[src/rtl/mips_multi_ctrl.sv]
// Multicycle MIPS controller: decodes the IR opcode/funct fields into datapath controls.
// Adds a memory wait handshake, immediate ALU ops, bne/jal, a sticky illegal trap and an instret counter.
module mips_multi_ctrl #(
    parameter bit          MEM_HANDSHAKE = 1'b0,
    parameter int unsigned CNT_W         = 32
) (
    input  logic             clk,
    input  logic             reset,
    input  logic [5:0]       op,
    input  logic [5:0]       funct,
    input  logic             zero,
    input  logic             mem_ready,
    output logic             memreq,
    output logic             memwrite,
    output logic             irwrite,
    output logic             regwrite,
    output logic             pcen,
    output logic             iord,
    output logic             alusrca,
    output logic [1:0]       alusrcb,
    output logic             extop,
    output logic [1:0]       pcsrc,
    output logic [1:0]       regdst,
    output logic [1:0]       memtoreg,
    output logic [2:0]       alucontrol,
    output logic             illegal,
    output logic [CNT_W-1:0] instret
);

    localparam logic [5:0] OP_R    = 6'b000000;
    localparam logic [5:0] OP_LW   = 6'b100011;
    localparam logic [5:0] OP_SW   = 6'b101011;
    localparam logic [5:0] OP_BEQ  = 6'b000100;
    localparam logic [5:0] OP_BNE  = 6'b000101;
    localparam logic [5:0] OP_ADDI = 6'b001000;
    localparam logic [5:0] OP_ANDI = 6'b001100;
    localparam logic [5:0] OP_ORI  = 6'b001101;
    localparam logic [5:0] OP_SLTI = 6'b001010;
    localparam logic [5:0] OP_J    = 6'b000010;
    localparam logic [5:0] OP_JAL  = 6'b000011;

    localparam logic [2:0] ALU_ADD = 3'b010;
    localparam logic [2:0] ALU_SUB = 3'b110;
    localparam logic [2:0] ALU_AND = 3'b000;
    localparam logic [2:0] ALU_OR  = 3'b001;
    localparam logic [2:0] ALU_SLT = 3'b111;

    typedef enum logic [3:0] {
        S_FETCH, S_DECODE, S_MEMADR, S_MEMRD, S_MEMWB, S_MEMWR,
        S_RTYPEEX, S_RTYPEWB, S_BEQEX, S_BNEEX, S_IMMEX, S_IMMWB,
        S_JEX, S_JALEX, S_ILLEGAL
    } state_e;

    state_e           state_q, state_d, cur_state;
    logic [CNT_W-1:0] instret_q;
    logic             illegal_q;
    logic             rdy;
    logic             retire;
    logic             r_legal;
    logic [2:0]       r_alu;
    logic [2:0]       imm_alu;
    logic             imm_zext;

    assign rdy = MEM_HANDSHAKE ? mem_ready : 1'b1;

    always_comb begin
        r_legal = 1'b1;
        r_alu   = ALU_ADD;
        case (funct)
            6'b100000: r_alu = ALU_ADD;
            6'b100010: r_alu = ALU_SUB;
            6'b100100: r_alu = ALU_AND;
            6'b100101: r_alu = ALU_OR;
            6'b101010: r_alu = ALU_SLT;
            default:   r_legal = 1'b0;
        endcase
    end

    // Logical immediates are zero-extended; arithmetic and compare immediates are sign-extended.
    always_comb begin
        imm_alu  = ALU_ADD;
        imm_zext = 1'b0;
        case (op)
            OP_ANDI: begin imm_alu = ALU_AND; imm_zext = 1'b1; end
            OP_ORI:  begin imm_alu = ALU_OR;  imm_zext = 1'b1; end
            OP_SLTI: imm_alu = ALU_SLT;
            default: imm_alu = ALU_ADD;
        endcase
    end

    // While reset is high the outputs show the FETCH decode, with every write enable suppressed.
    assign cur_state = reset ? S_FETCH : state_q;

    always_comb begin
        // NOTE: every output gets a default before the case so no path leaves a latch behind.
        memreq     = 1'b0;
        memwrite   = 1'b0;
        irwrite    = 1'b0;
        regwrite   = 1'b0;
        pcen       = 1'b0;
        iord       = 1'b0;
        alusrca    = 1'b0;
        alusrcb    = 2'b00;
        extop      = 1'b0;
        pcsrc      = 2'b00;
        regdst     = 2'b00;
        memtoreg   = 2'b00;
        alucontrol = ALU_ADD;
        retire     = 1'b0;
        state_d    = state_q;

        case (cur_state)
            S_FETCH: begin
                memreq  = 1'b1;
                alusrcb = 2'b01;
                irwrite = rdy;
                pcen    = rdy;
                if (rdy) state_d = S_DECODE;
            end
            S_DECODE: begin
                alusrcb = 2'b11;
                case (op)
                    OP_LW, OP_SW: state_d = S_MEMADR;
                    OP_R:         state_d = r_legal ? S_RTYPEEX : S_ILLEGAL;
                    OP_BEQ:       state_d = S_BEQEX;
                    OP_BNE:       state_d = S_BNEEX;
                    OP_ADDI, OP_ANDI, OP_ORI, OP_SLTI: state_d = S_IMMEX;
                    OP_J:         state_d = S_JEX;
                    OP_JAL:       state_d = S_JALEX;
                    default:      state_d = S_ILLEGAL;
                endcase
            end
            S_MEMADR: begin
                alusrca = 1'b1;
                alusrcb = 2'b10;
                state_d = (op == OP_SW) ? S_MEMWR : S_MEMRD;
            end
            S_MEMRD: begin
                memreq = 1'b1;
                iord   = 1'b1;
                if (rdy) state_d = S_MEMWB;
            end
            S_MEMWB: begin
                regwrite = 1'b1;
                memtoreg = 2'b01;
                retire   = 1'b1;
                state_d  = S_FETCH;
            end
            S_MEMWR: begin
                memreq   = 1'b1;
                iord     = 1'b1;
                memwrite = 1'b1;
                if (rdy) begin
                    retire  = 1'b1;
                    state_d = S_FETCH;
                end
            end
            S_RTYPEEX: begin
                alusrca    = 1'b1;
                alucontrol = r_alu;
                state_d    = S_RTYPEWB;
            end
            S_RTYPEWB: begin
                regwrite = 1'b1;
                regdst   = 2'b01;
                retire   = 1'b1;
                state_d  = S_FETCH;
            end
            S_BEQEX, S_BNEEX: begin
                alusrca    = 1'b1;
                alucontrol = ALU_SUB;
                pcsrc      = 2'b01;
                pcen       = (cur_state == S_BEQEX) ? zero : ~zero;
                retire     = 1'b1;
                state_d    = S_FETCH;
            end
            S_IMMEX: begin
                alusrca    = 1'b1;
                alusrcb    = 2'b10;
                alucontrol = imm_alu;
                extop      = imm_zext;
                state_d    = S_IMMWB;
            end
            S_IMMWB: begin
                regwrite   = 1'b1;
                alucontrol = imm_alu;
                extop      = imm_zext;
                retire     = 1'b1;
                state_d    = S_FETCH;
            end
            S_JEX, S_JALEX: begin
                pcen  = 1'b1;
                pcsrc = 2'b10;
                if (cur_state == S_JALEX) begin
                    regwrite = 1'b1;
                    regdst   = 2'b10;
                    memtoreg = 2'b10;
                end
                retire  = 1'b1;
                state_d = S_FETCH;
            end
            S_ILLEGAL: state_d = S_ILLEGAL;
            default:   state_d = S_FETCH;
        endcase

        if (reset) begin
            memreq   = 1'b0;
            memwrite = 1'b0;
            irwrite  = 1'b0;
            regwrite = 1'b0;
            pcen     = 1'b0;
            retire   = 1'b0;
        end
    end

    // NOTE: state registers use non-blocking assignments so all flops update together on the edge.
    always_ff @(posedge clk) begin
        if (reset) begin
            state_q   <= S_FETCH;
            instret_q <= '0;
            illegal_q <= 1'b0;
        end else begin
            state_q <= state_d;
            if (retire) instret_q <= instret_q + CNT_W'(1);
            if (state_d == S_ILLEGAL) illegal_q <= 1'b1;
        end
    end

    assign illegal = illegal_q & ~reset;
    assign instret = instret_q;

endmodule

[config.mk]
export PLATFORM = ihp-sg13g2
export DESIGN_NAME = mips_multi_ctrl
export DESIGN_NICKNAME = d
export VERILOG_FILES = /design/src/rtl/mips_multi_ctrl.sv
export SDC_FILE = /design/constraint.sdc
export NUM_CORES = 1
export LEC_CHECK = 0
export BUFFER_PORTS_ARGS = -buffer_cell sg13g2_buf_2
export CAP_MARGIN = 0
export CORE_ASPECT_RATIO = 0.6
export CORE_MARGIN = 20
export CORE_UTILIZATION = 35
export CTS_CLUSTER_DIAMETER = 100
export DETAILED_ROUTE_END_ITERATION = 12
export PLACE_DENSITY_LB_ADDON = 0.12
export RECOVER_POWER = 25
export SYNTH_ARGS = -nofsm -noshare
export SYNTH_HDL_FRONTEND = slang
export SYNTH_SLANG_ARGS = --single-unit
[constraint.sdc]
create_clock -name clk -period 1.95 [get_ports clk]
set_clock_uncertainty 0.15 [all_clocks]
set_input_delay 0.39 -clock clk [delete_from_list [all_inputs] [get_ports clk]]
set_output_delay 0.39 -clock clk [all_outputs]
set_load 0.01 [all_outputs]
==> impl_metrics.csv, run 1 <==
group,metric,value,unit
timing,timing.fmax,575,MHz
routing,wire_per_inst,23.0,um
floorplan,die-area,22200,um2
timing,tightest_slew,0.288,ns
run,maxCapViolCount,0,
final_layout,layout.nets,404,
power,p_total,0.00202,W
logic_synthesis,ys_warn_count,1,
final_layout,diodes,0,
timing,maxSlewViolCount,0,
final_layout,area_growth,25.8,%
grt,use_metal4,0,%
routing,first_pass_iters,4,
grt,top_usage_layer,"Metal2",
floorplan,core_area,11000,um2
final_layout,final_area,5150,um2
power,clkPwrFrac,27.2,%
logic_synthesis,synth_cell_type_count,30,
floorplan,pin_count,68,
routing,postRouteWirelength,8930,um
timing,rsz0062_at_grt,"no",
timing,finalSetupViolations,0,
power,switching_share,22.7,%
worst_setup_path,slowest_stage,"nor4_2",
logic_synthesis,synth_area_per_cell,15.0,um2
worst_setup_path,max_stage_delay,0.20,ns
placement,io_buffers,66,
clock_tree,postCtsSetupRepairBufs,0,
routing,routed_via_density,5.38,
worst_setup_path,worst-path-max-fanout,8,
clock_tree,clk_pin_slew,0.03,ns
floorplan,die_h,124,um
grt,grt-ovfl-total,0,
worst_setup_path,cp_common_cell,"buf_2",
placement,gp_congestion,0.491,
grt,grt_max_degree,9,
floorplan,start_util,37.1,%
timing,hold_viol,0,
worst_hold_path,hold_path.class,"register to register",
logic_synthesis,syn_inst,274,
floorplan,tap_cells,0,
timing,finalCritPeriodShare,89.3,%
grt,globalRoutemetal3Util,10.7,%
timing,tns,0,ns
power,seqPwrFrac,55.5,%
worst_setup_path,worstSetupEndpointType,"primary output",
timing,max_slew_margin,88.5,%
grt,grt_use_total,5.69,%
worst_setup_path,start_kind,"input pin",
final_layout,drive_above_1_share,14.7,%
grt,grt_pass1_wl,14200,um
logic_synthesis,ys_seq_elements,37,
outcome,outcome,"complete, no violations",
worst_setup_path,worst_ep_arrival_time,1.20,ns
clock_tree,clock_sinks,37,
power,ir_drop,5460,uV
routing,drc_errors,0,
clock_tree,clkLatencyLatePin,0.17,ns
grt,antenna_found_initial,0,
logic_synthesis,synth_area,4100,um2
clock_tree,cts_buffer_depth,2,
clock_tree,cts_resized,0,
routing,detailroute.via_count,2094,
placement,post-dp-hpwl,7430,um
worst_setup_path,cp_cell_sequence,"buf_2 -> inv_1 -> nand2_1 -> nor4_2 -> nand2b_1 -> o21ai_1 -> buf_2",
final_layout,layout_commonest_cell,"nor2_1",
power,power_density,393,nW/um2
power,combPwrFrac,17.3,%
clock_tree,cts_tree,"built",
routing,antenna_left,0,
power,power_leakage,380,nW
timing,drv_fanout,0,
placement,post_dp_cell_area,4950,um2
power,p_int,0.00156,W
floorplan,chipWidth,180,um
timing,post-route-min-period,1.74,ns
worst_setup_path,cp.required,1.41,ns
grt,metal2_usage,12.1,%
logic_synthesis,yosysSeqAreaShare,44.2,%
clock_tree,holdBufCountCts,0,
clock_tree,htree_levels,3,
clock_tree,numCtsBuffers,9,
clock_tree,cts_root_buffer,"buf_8",
routing,drt-initial-drc-count,47,
logic_synthesis,synthFlopType,"dfrbpq_1",
worst_setup_path,crit_type,"input pin to primary output",
grt,grt_pass1_vias,2270,
floorplan,rows,21,
final_layout,final_cell_mix,"nor2_1 (45), buf_2 (44), dfrbpq_1 (37), tiehi (37), buf_1 (37)",
power,switchingPower,0.000460,W
==> worst paths after layout <==
kind,startpoint,to,slack (ns),cells after the start
setup / recovery,reset,alucontrol[0],0.21,7
hold / removal,instret[9]$_SDFFE_PP0P_,instret[9]$_SDFFE_PP0P_,0.16,1
setup reg to reg,instret[8]$_SDFFE_PP0P_,instret[26]$_SDFFE_PP0P_,0.31,7
hold reg to reg,instret[9]$_SDFFE_PP0P_,instret[9]$_SDFFE_PP0P_,0.16,1
==> power groups by stage <==
stage | Clock (W) | Combinational (W) | Sequential, W
final | 0.000550 | 0.000351 | 0.00112
after global routing | 0.000601 | 0.000398 | 0.00113
after CTS | 0.000569 | 0.000352 | 0.00112
after detailed placement | 0 | 0.000350 | 0.00113
after global placement | 0 | 0.000350 | 0.00113
after floorplan | 0 | 0.000241 | 0.00111
==> registers in the layout (all words and copies together) (netlist names) <==
register	cells
illegal_q	1
instret	32
state_q	4
==> final cells by class <==
type / instances / area [um2]
fill: 709 / 5900
tie: 37 / 269
sequential: 37 / 1810
clock inverter: 3 / 16.3
clock buffer: 9 / 212
multi-input combinational: 208 / 2100
inverter: 14 / 78.0
timing repair buffer: 81 / 668
==> critical path, delay by kind of cell <==
kind | cells | cell delay [ns]
AND/OR/NAND/NOR | 3 | 0.43
AO/OA/AOI/OAI | 1 | 0.05
buffers and inverters | 3 | 0.33
==> cell usage after synthesis (all sizes together), types with 4 or more instances <==
master,number,share of area [%]
a21oi,10,2.2
nand3,15,3.3
and2,7,1.6
or2,4,0.89
buf,14,2.7
xor2,11,3.9
nor2b,9,2.0
nand4,11,2.9
or3,5,1.6
nor3,10,2.4
nor2,45,8.0
xnor2,15,5.3
inv,14,1.9
nand2,14,2.5
nand2b,4,0.89
o21ai,15,3.3
and4,6,2.1
a22oi,4,1.1
dfrbpq,37,44
nor4,12,3.2
==> kinds of logic (layout without fill, tap and decap cells) <==
logic type / Yosys count / after routing / share of synthesized area [%]
AND/OR/NAND/NOR: 145 / 145 / 32.2
other: 1 / 37 / 0.177
buffers and inverters: 28 / 107 / 4.65
multiplexers: 2 / 2 / 0.886
XOR/XNOR: 26 / 26 / 9.21
flip-flops: 37 / 37 / 44.2
AO/OA/AOI/OAI: 35 / 35 / 8.59
==> layer usage <==
| layer | routed length (um) | vias up |
|---|---|---|
| Metal1 | - | 1166 |
| Metal2 | 4300 | 920 |
| Metal3 | 4590 | 8 |
| Metal4 | 38 | 0 |
| Metal5 | 0 | - |
==> metrics by stage <==
stage | util, % | hold WS [ns] | setup WS (ns) | std cells
after floorplan | - | 0.164 | 0.436 | 310
after CTS | 46.9 | 0.172 | 0.120 | 389
after detailed placement | 44.8 | 0.165 | 0.124 | 377
after global routing | 46.6 | 0.197 | 0.0662 | 389
after global placement | 44.8 | 0.162 | 0.139 | 377
final | 46.6 | 0.162 | 0.209 | 389
Note: power is estimated with default switching activity, not from simulation.
==> run 2: changes to the inputs <==
--- a/config.mk
+++ b/config.mk
@@ -5,6 +5,7 @@
 export SDC_FILE = /design/constraint.sdc
 export NUM_CORES = 1
 export LEC_CHECK = 0
+export ABC_AREA = 1
 export BUFFER_PORTS_ARGS = -buffer_cell sg13g2_buf_2
 export CAP_MARGIN = 0
 export CORE_ASPECT_RATIO = 0.6
==> impl_metrics.csv, run 2 <==
group,metric,value,unit
outcome,outcome,"complete, no violations",
logic_synthesis,synth_area,4020,um2
grt,grt-ovfl-total,0,
final_layout,fin_cells,470,
floorplan,core_area,10900,um2
routing,routed_via_density,4.90,
power,power_density,288,nW/um2
final_layout,final_cell_mix,"buf_2 (67), inv_1 (56), nor2_1 (53), buf_1 (53), tiehi (37)",
logic_synthesis,syn_inst,305,
routing,postRouteWirelength,9310,um
routing,drc_errors,0,
logic_synthesis,synth.most_common_cell,"nor2_1",
clock_tree,cts_tree,"built",
placement,io_buffers,66,
timing,post-route-min-period,1.90,ns
floorplan,chipWidth,178,um
final_layout,layout_commonest_cell,"buf_2",
final_layout,area_growth,37.7,%
floorplan,tap_cells,0,
clock_tree,numCtsBuffers,9,
clock_tree,holdBufCountCts,0,
floorplan,start_util,36.7,%
floorplan,rows,21,
logic_synthesis,yosys-top-cells-area,"dfrbpq_1 (45%), nor2_1 (9.9%), nor3_1 (7.5%)",
logic_synthesis,yosysSeqAreaShare,45.1,%
timing,drv_fanout,0,
power,p_total,0.00159,W
worst_setup_path,worstSetupEndpointType,"register",
grt,grt_max_degree,9,
timing,max_slew_margin,88.1,%
placement,preCtsSetupSlack,-0.181,ns
clock_tree,clock_sinks,37,
placement,gp_congestion,0.503,
final_layout,register_area,1830,um2
timing,finalCritPeriodShare,97.5,%
final_layout,layout.nets,485,
placement,dp.cells,447,
worst_setup_path,start_kind,"input pin",
run,maxCapViolCount,0,
worst_setup_path,cp.required,1.90,ns
grt,grt_pass1_wl,14600,um
timing,finalSetupViolations,0,
logic_synthesis,synth_area_per_cell,13.2,um2
clock_tree,clk_pin_slew,0.04,ns
final_layout,final_util,50.6,%
routing,drt-initial-drc-count,65,
final_layout,largest_reg_flops,32,
grt,grt_pass1_vias,2517,
routing,first_pass_iters,4,
routing,antenna_left,0,
final_layout,drive_above_1_share,24.3,%
clock_tree,clkLatencyLatePin,0.22,ns
timing,timing.fmax,526,MHz
worst_hold_path,hold_path.class,"register to register",
final_layout,diodes,0,
timing,maxSlewViolCount,0,
clock_tree,cts_root_buffer,"buf_4",
routing,wire_per_inst,19.8,um
logic_synthesis,yosysTopAreaCell,"dfrbpq_1",
clock_tree,cts_buffer_depth,2,
timing,worst_slack,0.0493,ns
floorplan,pin_count,68,
floorplan,die-area,21900,um2
timing,tns,0,ns
grt,antenna_found_initial,0,
routing,detailroute.via_count,2302,
power,ir_drop,4400,uV
logic_synthesis,ys_seq_elements,37,
worst_setup_path,worst_ep_arrival_time,1.85,ns
timing,hold_viol,0,
timing,rsz0062_at_grt,"yes",
worst_setup_path,worst-path-max-fanout,4,
logic_synthesis,ys_warn_count,1,
logic_synthesis,synth_common_cells,"nor2_1 (55), inv_1 (54), dfrbpq_1 (37), nand2_1 (36), nor3_1 (33)",
logic_synthesis,synth_top_area_share,45.1,%
clock_tree,htree_levels,3,
logic_synthesis,synth_cell_type_count,27,
final_layout,multi_input_area,1890,um2
logic_synthesis,synthFlopType,"dfrbpq_1",
final_layout,fill_cells,702,
timing,tightest_slew,0.299,ns
worst_setup_path,crit_type,"input pin to register",
grt,grt_use_total,5.79,%
floorplan,die_h,123,um
placement,post-dp-hpwl,7680,um
power,power_leakage,353,nW
run 2: cell types whose count changed after synthesis, moves of 9 or more:
cell | previous run | this run
inv_1 | 13 | 54
nor3_1 | 9 | 33
nand2_1 | 14 | 36
xnor2_1 | 15 | 0
nor2_1 | 45 | 55
xor2_1 | 11 | 1
nor4_1 | 12 | 3
run 2: cell type report:
class | instances | area share (%)
Clock buffer | 9 | 2.36
Multi-Input combinational cell | 207 | 34.2
Timing Repair Buffer | 122 | 19.2
Tie cell | 37 | 4.86
Clock inverter | 3 | 0.295
Sequential cell | 37 | 33.1
Inverter | 55 | 5.97
run 2: through the flow:
step	hold WS, ns	cell area [um2]
final	0.140	5530
after global routing	0.161	5530
after CTS	0.147	5330
after detailed placement	0.137	5180
after global placement	0.128	5180
after floorplan	0.142	4290
run 2: power by group:
| part | total [W] | internal (W) | switching [W] |
|---|---|---|---|
| logic | 0.000185 | 0.0000752 | 0.000109 |
| registers | 0.00106 | 0.00105 | 0.00000872 |
| clock network | 0.000350 | 0.000174 | 0.000176 |
run 2: worst max-delay path: stages:
cell,delay [ns]
buf_16,0.06
inv_16,0.02
o21ai_1,0.07
nor2_2,0.08
nand3_1,0.14
buf_2,0.12
nor3_2,0.09
nand4_1,0.15
nor3_2,0.14
nand4_1,0.19
nor3_2,0.14
and2_2,0.14
nor2_2,0.04
nor3_2,0.08
run 2: per-layer routing:
layer	routed length [um]	part of all wire (%)	vias to the layer above	GRT usage [%]
Metal3	4910	53	8	11.6
Metal2	4360	47	992	11.4
Metal4	43	0.46	0	0
Metal1	-	-	1302	-
Metal5	0	0	-	0
run 2: logic make-up (layout without fill, tap and decap cells):
family / Yosys count / after routing / share of synthesized area (%)
xor gates and xnor gates: 1 / 1 / 0.362
DFF: 37 / 37 / 45.1
buffers and inverters: 60 / 189 / 9.08
other: 1 / 37 / 0.181
and+or+nand+nor: 182 / 182 / 39.4
AOI/OAI and AO/OA: 24 / 24 / 5.83
run 2: final timing paths:
check             depth (start not counted)  slack (ns)                     start                       end
hold reg to reg                           1        0.14  instret[31]$_SDFFE_PP0P_  instret[31]$_SDFFE_PP0P_
setup / recovery                         14        0.05                     reset  instret[20]$_SDFFE_PP0P_
hold / removal                            1        0.14  instret[31]$_SDFFE_PP0P_  instret[31]$_SDFFE_PP0P_
setup reg to reg                         12        0.08     state_q[3]$_SDFF_PP0_  instret[20]$_SDFFE_PP0P_
run 2: repair_timing:
item,4_1_cts,5_1_grt
hold endpoints to repair,0,0
endpoints found under the setup margin,0,17
setup buffers,0,11
gates resized for setup,0,29
